### config.mk
export PLATFORM = ihp-sg13g2
export DESIGN_NAME = sum_splitter
export DESIGN_NICKNAME = d
export VERILOG_FILES = /design/src/rtl/sum_splitter.sv
export SDC_FILE = /design/constraint.sdc
export NUM_CORES = 1
export LEC_CHECK = 0
export BUFFER_PORTS_ARGS = -buffer_cell sg13g2_buf_4
export CAP_MARGIN = 20
export CORE_ASPECT_RATIO = 0.5
export CORE_MARGIN = 22
export CORE_UTILIZATION = 25
export DETAILED_ROUTE_END_ITERATION = 7
export PLACE_DENSITY = 0.46
export SYNTH_ARGS = -nofsm -noshare
export SYNTH_HDL_FRONTEND = slang
export SYNTH_SLANG_ARGS = --single-unit
export TNS_END_PERCENT = 50
### constraint.sdc
create_clock -name clk -period 1.35 [get_ports clk]
set_input_delay 0.2025 -clock clk [delete_from_list [all_inputs] [get_ports clk]]
set_output_delay 0.2025 -clock clk [all_outputs]
set_load 0.01 [all_outputs]
### src/rtl/sum_splitter.sv
// sum_splitter: takes a target sum and streams every operand pair (a, b)
// with a + b == target, a ascending, one pair per valid/ready handshake.
// Targets above 2*MAX are rejected with an err pulse and no pairs.
//
// Ports:
//   clk        clock
//   reset      asynchronous, active-high reset
//   start      request decomposition of target (sampled only in IDLE)
//   target     W+1 bit sum, latched on an accepted start
//   out_ready  downstream accepts the current pair
//   out_valid  a/b/last carry a valid pair
//   a, b       operand pair, b == latched target - a
//   last       current pair is the final one of the request
//   busy       high while emitting and in the closing DONE cycle
//   done       one-cycle pulse at the end of a request
//   err        one-cycle pulse alongside done for an out-of-range target
//   pair_cnt   number of pairs for the latched target, 0 on error
module sum_splitter #(
  parameter int unsigned W = 4
) (
  input  logic         clk,
  input  logic         reset,
  input  logic         start,
  input  logic [W:0]   target,
  input  logic         out_ready,
  output logic         out_valid,
  output logic [W-1:0] a,
  output logic [W-1:0] b,
  output logic         last,
  output logic         busy,
  output logic         done,
  output logic         err,
  output logic [W:0]   pair_cnt
);

  localparam int unsigned SW        = W + 1;
  localparam int unsigned MAX_INT   = (1 << W) - 1;
  localparam logic [SW-1:0] MAX_S     = SW'(MAX_INT);
  localparam logic [SW-1:0] TWO_MAX_S = SW'(2 * MAX_INT);

  typedef enum logic [1:0] {
    IDLE = 2'd0,
    EMIT = 2'd1,
    DONE = 2'd2
  } state_t;

  state_t state_q;
  state_t state_d;

  // Upper bound of a for the active request; terminates the sweep.
  logic [W-1:0]  hi_q;
  logic [W-1:0]  hi_d;

  logic          valid_d;
  logic [W-1:0]  a_d;
  logic [W-1:0]  b_d;
  logic          last_d;
  logic          busy_d;
  logic          done_d;
  logic          err_d;
  logic [SW-1:0] cnt_d;

  logic          handshake;
  logic          target_bad;
  logic [SW-1:0] lo_s;
  logic [SW-1:0] hi_s;

  assign handshake  = out_valid & out_ready;
  assign target_bad = (target > TWO_MAX_S);

  // Range of a for the incoming target: lo = max(0, S-MAX), hi = min(S, MAX).
  always_comb begin
    lo_s = '0;
    hi_s = target;
    if (target > MAX_S) begin
      lo_s = target - MAX_S;
      hi_s = MAX_S;
    end
  end

  // State register plus registered outputs.
  always_ff @(posedge clk or posedge reset) begin
    if (reset) begin
      state_q   <= IDLE;
      hi_q      <= '0;
      out_valid <= 1'b0;
      a         <= '0;
      b         <= '0;
      last      <= 1'b0;
      busy      <= 1'b0;
      done      <= 1'b0;
      err       <= 1'b0;
      pair_cnt  <= '0;
    end else begin
      state_q   <= state_d;
      hi_q      <= hi_d;
      out_valid <= valid_d;
      a         <= a_d;
      b         <= b_d;
      last      <= last_d;
      busy      <= busy_d;
      done      <= done_d;
      err       <= err_d;
      pair_cnt  <= cnt_d;
    end
  end

  // Next-state logic.
  always_comb begin
    state_d = state_q;
    case (state_q)
      IDLE: begin
        if (start) begin
          state_d = target_bad ? DONE : EMIT;
        end
      end
      EMIT: begin
        if (handshake && last) begin
          state_d = DONE;
        end
      end
      DONE: begin
        state_d = IDLE;
      end
      default: begin
        state_d = IDLE;
      end
    endcase
  end

  // Next values of the registered outputs and the sweep bound.
  always_comb begin
    hi_d    = hi_q;
    valid_d = out_valid;
    a_d     = a;
    b_d     = b;
    last_d  = last;
    cnt_d   = pair_cnt;
    err_d   = 1'b0;
    // busy/done follow the state being entered so they line up with it.
    busy_d  = (state_d != IDLE);
    done_d  = (state_d == DONE);

    case (state_q)
      IDLE: begin
        valid_d = 1'b0;
        last_d  = 1'b0;
        if (start) begin
          if (target_bad) begin
            err_d = 1'b1;
            cnt_d = '0;
          end else begin
            a_d     = W'(lo_s);
            b_d     = W'(target - lo_s);
            hi_d    = W'(hi_s);
            cnt_d   = hi_s - lo_s + SW'(1);
            last_d  = (lo_s == hi_s);
            valid_d = 1'b1;
          end
        end
      end
      EMIT: begin
        // Data only moves on a handshake, so an unaccepted pair holds.
        if (handshake) begin
          if (last) begin
            valid_d = 1'b0;
            last_d  = 1'b0;
          end else begin
            // a < hi <= MAX here, so neither a+1 nor b-1 can wrap.
            a_d    = a + W'(1);
            b_d    = b - W'(1);
            last_d = ((a + W'(1)) == hi_q);
          end
        end
      end
      DONE: begin
        valid_d = 1'b0;
        last_d  = 1'b0;
      end
      default: begin
        valid_d = 1'b0;
        last_d  = 1'b0;
      end
    endcase
  end

endmodule

Word level (Yosys, flattened, before mapping)

Cells that the tools add are included.

Add/sub/neg operators: 6
Multipliers: 0
Divide/modulo/power cells: 0
Magnitude comparators: 2
Equality and inequality tests: 9
Shift operators: 0
Mux-type cells: 30
Bitwise logic cells: 2
Reductions and logical operators: 8

Operators with widths:

| cell                                                           | number |
|---|---|
| 2-to-1 mux 4 bit                                               | 8 |
| case mux 4 bit (2 select lines)                                | 2 |
| 2-to-1 mux 5 bit                                               | 3 |
| 2-to-1 mux 1 bit                                               | 11 |
| inequality test 2 bit (second input constant)                  | 5 |
| 2-to-1 mux 2 bit                                               | 3 |
| adder 5 x 1 -> 5 bit (second input constant)                   | 1 |
| equality test 5 bit                                            | 1 |
| greater-than comparator 5 x 4 -> 1 bit (second input constant) | 1 |
| greater-than comparator 5 bit (second input constant)          | 1 |
| AND reduction 5 bit                                            | 1 |
| subtractor 5 x 4 -> 5 bit (second input constant)              | 1 |
| subtractor 5 bit                                               | 1 |
| adder 4 x 1 -> 4 bit (second input constant)                   | 1 |
| equality test 4 bit                                            | 1 |
| case mux 1 bit (2 select lines)                                | 2 |
| case mux 2 bit (2 select lines)                                | 1 |
| AND reduction 2 bit                                            | 2 |
| nonzero test 2 bit                                             | 2 |
| subtractor 4 x 1 -> 4 bit (second input constant)              | 1 |
| subtractor 4 bit                                               | 1 |
| AND reduction 3 bit                                            | 1 |
| equality test 2 x 1 -> 1 bit (second input constant)           | 1 |
| equality test 2 bit (second input constant)                    | 1 |
| other kinds (4)                                                | 4 |

Bits in registers: 24
Latch bits: 0
Bits in writable memories: 0
Bits in read-only memories: 0
Input port bits: 9
Memories: 0

Logic depth before layout (Yosys ltp)

Gate-level depths: netlist of the first run.

Depth after elaboration: 6
Mapped depth: 8
Mapped depth without buffers: 5

Least setup slack after synthesis of the first run

No wires, ideal clock.

Path type: input port to flip-flop
Start: in target[4]
End: reg b[0]
Arrival time: 0.971 ns
Required time: 1.231 ns
Slack: 0.260 ns
Stages on the path: 7
Path buffers: 2
Path through: buf_1 -> nand2_1 -> o21ai_1 -> a221oi_1 -> buf_4 -> mux2_1 -> a21o_1

Cells in the longest elaborated chain, start to end: 6
Elaborated cells between the ends (all ways): 9
Classes of those cells: 1 x add/sub; 2 x order compare; 1 x eq/ne; 4 x mux; 1 x reduce/logical

Ends and longest elaborated chain:

| item                                   | line | text |
|---|---|---|
| start: declaration                     | 24   | `input logic [W:0] target,` |
| greater-than comparator 5 x 4 -> 1 bit | 75   | `if (target > MAX_S) begin` |
| 2-to-1 mux 5 bit                       | 75   |  |
| subtractor 4 bit                       | 154  | `b_d = W'(target - lo_s);` |
| 2-to-1 mux 4 bit                       | 149  | `if (target_bad) begin` |
| 2-to-1 mux 4 bit                       | 148  | `if (start) begin` |
| case mux 4 bit (2 select lines)        | 144  | `case (state_q)` |
| end signal: assignment                 | 88   | `b <= '0;` |
| end signal: assignment                 | 99   | `b <= b_d;` |
| end: declaration                       | 28   | `output logic [W-1:0] b,` |

Several ways; a longest one is shown, not always the timed one. The select of a mux whose other input is x is not followed.
A chain may end at the register's enable or synchronous reset.

Worst setup path in the final report of the first run

Start: reg state_q[0]
End: reg b[0]

Cells in the longest elaborated chain, start to end: 3
Elaborated cells between the ends (all ways): 9
Classes of those cells: 5 x eq/ne; 1 x mux; 3 x reduce/logical

Ends and longest elaborated chain:

| item                                                                  | line | text |
|---|---|---|
| start: declaration                                                    | 47   | `state_t state_q;` |
| start signal: assignment                                              | 95   | `state_q <= state_d;` |
| equality test 2 x 1 -> 1 bit or logical NOT 2 bit (tied branches)     | 144  |  |
| inequality test 2 bit (no line) or nonzero test 2 bit (tied branches) | n/a  |  |
| AND reduction 5 bit (no line)                                         | n/a  |  |

Several ways; a longest one is shown, not always the timed one.

==> impl_metrics.json, run 1 <==
{
  "grt_pass1_wl_um": 7941,
  "gr-total-overflow": 0,
  "yosysTopAreaCell": "dfrbpq_1",
  "grtUsagemetal2": 0.08041,
  "final-hold-violation-count": 0,
  "worstMarginPinSlew_ps": 251.0,
  "fin_skew_ps": 8.290,
  "path_class": "register to register",
  "routed-wl-metal4_um": 24,
  "die_area_um2": 20350,
  "yosysMostFrequentCell": "dfrbpq_1",
  "synthTopCellsByArea": "dfrbpq_1 (48%), nand2_1 (6.5%), nor2_1 (5.3%), a22oi_1 (4.6%), o21ai_1 (3.9%)",
  "ctsLongestPathBuffers": 2,
  "r2r_end": "b[0]",
  "ant_nets": 0,
  "synth_cell_type_count": 25,
  "reg2regPathDepth": 6,
  "postSynthRegisterBits": 23,
  "portBuffers": 26,
  "rows": 17,
  "metal3_length_um": 2380,
  "post-route-min-period_ps": 1192,
  "grt_util_metal4": 0,
  "drc_errors": 0,
  "fmax_mhz": 839.2,
  "antenna_cells": 0,
  "p_total_mw": 2.775,
  "cts_setup_buffers": 0,
  "yosys-top-cells-count": "dfrbpq_1 (23), nand2_1 (21), nor2_1 (17)",
  "cp_num_buf_inv": 1,
  "power-per-cell-area_nw_per_um2": 997.8,
  "hold_end": "pair_cnt[0]",
  "htree_num_levels": 2,
  "status": "finished, final reports clean",
  "clk_latency_ps": 190,
  "num_vias": 1119,
  "synth.top_cell.area_share": 0.4807,
  "drive_gt1_frac": 0.1649,
  "final.setup.tns_ps": 0,
  "syn2layout_area_growth_pct": 18.65,
  "grt_max_degree": 9,
  "yosysWarnings": 1,
  "ys_seq_area_frac": 0.4807,
  "final.period_utilization": 0.8827,
  "top_usage_layer": "Metal2",
  "drv_fanout": 0,
  "hpwl_um": 3978,
  "gp_congestion": 0.4929,
  "maxCapViolCount": 0,
  "fin_nets": 198,
  "setup_violations": 0,
  "min_from": "target[0]",
  "endpoint_kind": "register",
  "slowest_delay_ps": 250,
  "leakagePower_nw": 387.0,
  "cp-start-kind": "register",
  "fp.dieH_um": 112.5,
  "cts-root-buf": "buf_4",
  "die_width_um": 180.9,
  "dr.pass1.iters": 4,
  "cp.arrival_ps": 1270,
  "hold_path.class": "input pin to register",
  "whs_path_depth": 2,
  "clk_pin_slew_ps": 50,
  "r2r_start": "state_q[0]",
  "core_region_area_um2": 8791,
  "cp_max_fo": 8,
  "grt.metal3_usage": 0.06015,
  "wire_per_inst_um": 25.92,
  "antenna_found_initial": 0,
  "io-pin-count": 27,
  "cts_sinks": 23,
  "postSynthCellCount": 152,
  "wirelength_metal2_um": 2468,
  "crit_chain": "nor2b_1, o21ai_1, a221oi_1, buf_1, mux2_1, a21o_1",
  "wl_um": 4873,
  "vdd_drop_max_mv": 4.874,
  "n_tap_cell": 0,
  "synth_ff_type": "dfrbpq_1",
  "synthesis.area_um2": 2344,
  "maxSlewHeadroom": 0.8999,
  "cts-buffers-inserted": 5,
  "crit_family": "compound AO/OA/AOI/OAI gates",
  "cp_slowest_cell": "dfrbpq_1",
  "via_per_inst": 5.952,
  "cts_resized": 0,
  "grt_pass1_vias": 1215,
  "start_util": 0.2667,
  "postCtsHoldBufs": 0,
  "initialDrtViolationCount": 49,
  "reg2reg_slack_ps": 160,
  "cts_tree": "done",
  "required_ps": 1430,
  "grt_use_total": 0.03449,
  "slew_violations": 0,
  "synthesis.nets": 161,
  "synth_area_per_cell_um2": 15.42,
  "grt_setup_unrepaired": "false"
}
==> metrics by stage <==
| stage | hold WS (ps) | std cells | utilization | instance area, um^2 | setup slack (ps) |
|---|---|---|---|---|---|
| after floorplan | 283.2 | 152 | - | 2344 | 259.6 |
| after global placement | 278.9 | 182 | 0.3075 | 2703 | 161.8 |
| after detailed placement | 280.4 | 182 | 0.3075 | 2703 | 129.8 |
| after CTS | 190.4 | 188 | 0.3164 | 2781 | 161.1 |
| after global routing | 185.8 | 188 | 0.3164 | 2781 | 8.140 |
| final | 194.1 | 188 | 0.3164 | 2781 | 158.4 |
==> how the worst max path moves through the flow <==
stage | start | to | cells past startpoint
floorplan | target[4] | b[0] | 7
global placement | start | b[0] | 7
detailed placement | start | b[0] | 7
CTS | state_q[0] | b[0] | 6
global route | state_q[0] | b[1] | 7
finish | state_q[0] | b[0] | 6
==> state kept, by name, summed over array words and instances (netlist names) <==
name       flops
a              4
b              4
busy           1
done           1
err            1
hi_q           4
last           1
out_valid      1
pair_cnt       5
state_q        1
==> layer usage <==
metal | part of all wire | up-vias
Metal4 | 0.0049 | 0
Metal5 | 0 | -
Metal3 | 0.49 | 9
Metal1 | - | 603
Metal2 | 0.51 | 507
==> where the power goes <==
part | total (mW) | internal (mW) | switching [mW]
Sequential | 1.46 | 1.30 | 0.161
Combinational | 1.03 | 0.525 | 0.505
Clock | 0.289 | 0.139 | 0.150
==> layout by cell type (no fill, tap or decap) <==
master / synthesis / final
buf_4: 2 / 31
dfrbpq_1: 23 / 23
nand2_1: 21 / 21
nor2_1: 17 / 17
inv_1: 11 / 12
buf_1: 4 / 12
a22oi_1: 10 / 10
o21ai_1: 10 / 10
a21oi_1: 9 / 9
nand3_1: 6 / 6
or2_1: 5 / 5
xnor2_1: 5 / 5
xor2_1: 4 / 4
nand2b_1: 4 / 4
nor3_1: 3 / 3
a21o_1: 3 / 3
and2_1: 2 / 2
nor2b_1: 2 / 2
a221oi_1: 2 / 2
mux2_1: 2 / 2
and3_1: 2 / 2
nor4_1: 1 / 1
or4_1: 1 / 1
nand4_1: 1 / 1
==> cell type report <==
| type | count | area [um^2] |
|---|---|---|
| clock buffers | 5 | 72.58 |
| clock inverters | 1 | 5.443 |
| multi-input cells | 110 | 1052 |
| repair buffers | 38 | 464.5 |
| inverters | 11 | 59.88 |
| flip-flops and latches | 23 | 1127 |
| fillers | 598 | 6009 |
==> kinds of logic after synthesis <==
family / count (synthesis) / share of synthesized area
AOI/OAI and AO/OA: 34 / 0.1485
xor gates and xnor gates: 9 / 0.05574
buffers and inverters: 19 / 0.07044
DFF: 23 / 0.4807
muxes: 2 / 0.01548
and+or+nand+nor: 65 / 0.2291
Note: power is estimated with default switching activity, not from simulation.
==> run 2, diff against run 1 <==
==> config.mk (replaced) <==
export PLATFORM = ihp-sg13g2
export DESIGN_NAME = sum_splitter
export DESIGN_NICKNAME = d
export VERILOG_FILES = /design/src/rtl/sum_splitter.sv
export SDC_FILE = /design/constraint.sdc
export NUM_CORES = 1
export LEC_CHECK = 0
export CAP_MARGIN = 20
export CORE_MARGIN = 22
export CORE_UTILIZATION = 45
export DETAILED_ROUTE_END_ITERATION = 7
export DONT_BUFFER_PORTS = 1
export PLACE_DENSITY = 0.66
export SYNTH_ARGS = -nofsm -noshare
export SYNTH_HDL_FRONTEND = slang
export SYNTH_SLANG_ARGS = --single-unit
export TNS_END_PERCENT = 50
==> constraint.sdc (replaced) <==
create_clock -name clk -period 1.5 [get_ports clk]
set_input_delay 0.225 -clock clk [delete_from_list [all_inputs] [get_ports clk]]
set_output_delay 0.225 -clock clk [all_outputs]
set_load 0.01 [all_outputs]
==> run 2 against run 1 <==
  * Wire length shrank 9.1%
  * Utilization up 17 points
  * First-iteration DRC count is 90% higher
  * Register-to-register slack lost 20 ps
  * Via count is 3.7% lower
  * Clock power down 11%
  * Largest cell class unchanged
  * Worst hold slack got worse by 81 ps
  * Count of clock-buffer cells in the layout stayed put
  * Setup slack lost 16 ps
==> impl_metrics.json, run 2 (synthesis results as in run 1) <==
{
  "status": "finished, final reports clean",
  "grt_use_total": 0.04758,
  "fmax_mhz": 736.5,
  "num_vias": 1078,
  "via_per_inst": 6.738,
  "grt_setup_unrepaired": "false",
  "path_class": "register to register",
  "cp_max_fo": 8,
  "io-pin-count": 27,
  "die_width_um": 116.2,
  "drive_gt1_frac": 0.03125,
  "dr.pass1.iters": 4,
  "hold_path.class": "input pin to register",
  "maxSlewHeadroom": 0.8016,
  "grt_max_degree": 10,
  "r2r_start": "state_q[0]",
  "final.period_utilization": 0.9052,
  "crit_family": "compound AO/OA/AOI/OAI gates",
  "dp_cells": 154,
  "slew_violations": 0,
  "mostFrequentLayoutCell": "dfrbpq_1",
  "antenna_found_initial": 0,
  "syn2layout_area_growth_pct": 1.935,
  "clk_pin_slew_ps": 40,
  "dpl_cell_area_um2": 2312,
  "cp.arrival_ps": 1420,
  "ant_nets": 0,
  "cp_slowest_cell": "a221oi_1",
  "r2r_end": "a[2]",
  "max_flop_register": "pair_cnt",
  "cts_setup_buffers": 0,
  "power-per-cell-area_nw_per_um2": 953.7,
  "fill_cells": 298,
  "seq_area_um2": 1127,
  "postCtsHoldBufs": 0,
  "most-common-layout-cells": "dfrbpq_1 (23), nand2_1 (21), nor2_1 (17)",
  "crit_end": "a[2]",
  "crit_top_cell": "a21oi_1",
  "fin_cells": 160,
  "rows": 18,
  "cts_tree": "done",
  "final.setup.tns_ps": 0,
  "grt_pass1_vias": 1050,
  "fp.dieH_um": 116.2,
  "p_total_mw": 2.279,
  "final-hold-violation-count": 0,
  "die_area_um2": 13500,
  "ctsLongestPathBuffers": 2,
  "htree_num_levels": 2,
  "wl_um": 4431,
  "wire_per_inst_um": 27.69,
  "slowest_delay_ps": 430,
  "clk_latency_ps": 190,
  "setup_violations": 0,
  "n_tap_cell": 0,
  "post-route-min-period_ps": 1358,
  "worstMarginPinSlew_ps": 497.6,
  "portBuffers": 0,
  "multi_input_area_um2": 1052,
  "reg2reg_slack_ps": 140,
  "start_util": 0.4785,
  "drc_errors": 0,
  "hpwl_um": 3537,
  "finalInstanceArea_um2": 2390,
  "gr-total-overflow": 0,
  "fin_skew_ps": 1.602,
  "leakagePower_nw": 163.8,
  "hold_ws_ps": 113.1,
  "vdd_drop_max_mv": 5.383,
  "drv_fanout": 0,
  "antenna_cells": 0,
  "largest_reg_flops": 5,
  "required_ps": 1560,
  "reg2regPathDepth": 6,
  "cts_sinks": 23,
  "grt_pass1_wl_um": 7027,
  "crit_cells": 6,
  "maxCapViolCount": 0,
  "endpoint_kind": "register",
  "crit_chain": "nor2b_1, o21ai_1, a221oi_1, buf_1, a21oi_1, a21oi_1",
  "cp-startpoint": "state_q[0]",
  "cts-root-buf": "buf_4",
  "cp-start-kind": "register",
  "initialDrtViolationCount": 93,
  "fin_nets": 170,
  "cp_num_buf_inv": 1,
  "gp_congestion": 0.5222,
  "cts-buffers-inserted": 5,
  "cts_resized": 0,
  "core_region_area_um2": 4899
}
-- run 2: how the worst min path moves through the flow --
stage                          from  cells after the start     endpoint  slack (ps)
after global routing      target[0]                      1  pair_cnt[0]         110
after detailed placement    hi_q[1]                      2      hi_q[1]         310
final                     target[0]                      1  pair_cnt[0]         110
after global placement      hi_q[1]                      2      hi_q[1]         300
after CTS                 target[0]                      1  pair_cnt[0]         110
after floorplan             hi_q[1]                      2      hi_q[1]         280
-- run 2: power by group --
group / total [mW] / internal (mW) / switching, mW
logic: 0.674 / 0.293 / 0.381
clock network: 0.256 / 0.125 / 0.131
registers: 1.35 / 1.17 / 0.182
-- run 2: cell type report --
type,count,share of cell area
clock buffer,5,0.03037
clock inverter,1,0.002278
inverter,11,0.02506
multi-input combinational,110,0.4404
sequential,23,0.4715
timing repair buffer,10,0.03037
-- run 2: metrics by stage --
stage                 util  setup WS, ps
global placement    0.4719         195.1
detailed placement  0.4719         127.0
global route        0.4878         23.74
finish              0.4878         142.2
CTS                 0.4878         145.1
floorplan                -         387.1
-- run 2: worst reg2reg max path, stage by stage, from the launching register on --
cell      delay (ps)
dfrbpq_1         220
nor2b_1           70
o21ai_1           60
a221oi_1         430
buf_1            240
a21oi_1          110
a21oi_1           90
-- run 2: routing by layer --
metal / up-vias / GRT usage / routed length, um
Metal1: 546 / - / -
Metal2: 504 / 0.1198 / 2250
Metal3: 28 / 0.07598 / 2051
Metal4: 0 / 0 / 129
Metal5: - / 0 / 0
==> run 3, diff against run 2 <==
--- a/config.mk
+++ b/config.mk
@@ -8,9 +8,11 @@
 export CAP_MARGIN = 20
 export CORE_MARGIN = 22
 export CORE_UTILIZATION = 45
+export CTS_BUF_LIST = sg13g2_buf_8
 export DETAILED_ROUTE_END_ITERATION = 7
 export DONT_BUFFER_PORTS = 1
 export PLACE_DENSITY = 0.66
+export SLEW_MARGIN = 40
 export SYNTH_ARGS = -nofsm -noshare
 export SYNTH_HDL_FRONTEND = slang
 export SYNTH_SLANG_ARGS = --single-unit
==> run 3 against run 2 <==
  * Clock power increased by 55%
  * Flip-flop and latch count is the same
  * Combinational power about the same
  * Non-clock buffer count unchanged
  * Design area grew 1.9%
  * Critical path depth decreased by 1
  * Maximum frequency increased by 0.20%
  * Setup slack better by 2.8 ps
  * First-iteration DRC count up 14%
  * Register-to-register slack is essentially flat
  * Die area stayed put
  * Worst hold slack improved by 53 ps
  * Critical endpoint is now a[0]
==> impl_metrics.json, run 3 (synthesis results as in run 1) <==
{
  "postCtsHoldBufs": 0,
  "leakagePower_nw": 162.8,
  "die_width_um": 116.2,
  "core_region_area_um2": 4899,
  "grtUsagemetal2": 0.1177,
  "rows": 18,
  "antenna_cells": 0,
  "setup_violations": 0,
  "grt_max_degree": 10,
  "cp.arrival_ps": 1380,
  "portBuffers": 0,
  "grt_util_metal4": 0.001393,
  "vdd_drop_max_mv": 5.865,
  "gr-total-overflow": 0,
  "final.setup.tns_ps": 0,
  "slew_violations": 0,
  "syn2layout_area_growth_pct": 3.870,
  "power-per-cell-area_nw_per_um2": 995.0,
  "cp-start-kind": "register",
  "cts-buffers-inserted": 5,
  "hold_path.class": "input pin to register",
  "dr.pass1.iters": 4,
  "initialDrtViolationCount": 106,
  "clk_pin_slew_ps": 30,
  "maxSlewHeadroom": 0.8017,
  "cts-root-buf": "buf_8",
  "drc_errors": 0,
  "grt_use_total": 0.04750,
  "post-route-min-period_ps": 1355,
  "antenna_found_initial": 0,
  "endpoint_kind": "register",
  "cts_sinks": 23,
  "num_vias": 1071,
  "io-pin-count": 27,
  "cts_resized": 0,
  "hpwl_um": 3537,
  "status": "finished, final reports clean",
  "grt_pass1_wl_um": 7034,
  "maxCapViolCount": 0,
  "mostFrequentLayoutCell": "dfrbpq_1",
  "n_tap_cell": 0,
  "final.period_utilization": 0.9034,
  "fmax_mhz": 738.0,
  "ctsLongestPathBuffers": 2,
  "most-common-layout-cells": "dfrbpq_1 (23), nand2_1 (21), nor2_1 (17)",
  "cp_max_fo": 8,
  "fp.dieH_um": 116.2,
  "fill_cells": 295,
  "grt.metal3_usage": 0.07624,
  "worstMarginPinSlew_ps": 497.3,
  "ant_nets": 0,
  "drv_fanout": 0,
  "start_util": 0.4785,
  "path_class": "register to register",
  "top_usage_layer": "Metal2",
  "wire_per_inst_um": 27.62,
  "drive_gt1_frac": 0.03125,
  "final_core_util": 0.4970,
  "wl_um": 4419,
  "max_flop_register": "pair_cnt",
  "cts_tree": "done",
  "required_ps": 1530,
  "fin_nets": 170,
  "final-hold-violation-count": 0,
  "grt_setup_unrepaired": "false",
  "fin_skew_ps": 1.098,
  "gp_congestion": 0.5222,
  "cts_setup_buffers": 0,
  "via_per_inst": 6.694,
  "largest_reg_flops": 5,
  "clk_latency_ps": 140,
  "htree_num_levels": 2,
  "die_area_um2": 13500,
  "grt_pass1_vias": 1062
}
## run 3: cell types whose count changed in the layout (fill, tap and decap cells not counted)
| cell | change |
|---|---|
| buf_4 | -5 |
| buf_8 | +5 |
## run 3: critical path, stage by stage (launching register included)
cell and delay (ps):
dfrbpq_1 230, nand2_1 110, a221oi_1 440, buf_1 240
mux2_1 190, nand2_1 30
## run 3: stage by stage
step	setup WS [ps]	hold slack (ps)	cell area [um^2]	total power, mW	cells
floorplan	387.1	283.2	2344	1.872	152
global placement	195.1	301.0	2312	2.010	154
detailed placement	127.0	305.2	2312	2.039	154
CTS	151.1	162.9	2435	2.448	160
global route	32.65	167.2	2435	2.579	160
finish	144.9	166.4	2435	2.423	160
## run 3: final cells by class
type	count	area (um^2)	area share
inverters	11	59.88	0.02459
clock buffers	5	117.9	0.04844
multi-input cells	110	1052	0.4322
clock inverters	1	5.443	0.002235
flip-flops and latches	23	1127	0.4627
repair buffers	10	72.58	0.02981
## run 3: power by group
part	switching (mW)	total, mW	internal, mW
logic	0.380	0.673	0.293
registers	0.181	1.35	1.17
clock network	0.151	0.398	0.248
total	0.712	2.42	1.71
## run 3: metal layers
metal | routed length (um) | part of all wire | vias up
Metal4 | 137 | 0.031 | 0
Metal5 | 0 | 0 | -
Metal2 | 2257 | 0.51 | 502
Metal1 | - | - | 548
Metal3 | 2024 | 0.46 | 21
## run 3: path summary, 6_finish.rpt
path                           start           to  slack (ps)  cells after the start
setup / recovery           out_valid         a[0]         140                      5
hold / removal             target[0]  pair_cnt[0]         170                      1
min in group asynchronous      reset          err         350                      1
setup reg to reg           out_valid         a[0]         140                      5
max in group asynchronous      reset         a[1]         740                      3
hold reg to reg              hi_q[1]      hi_q[1]         310                      2
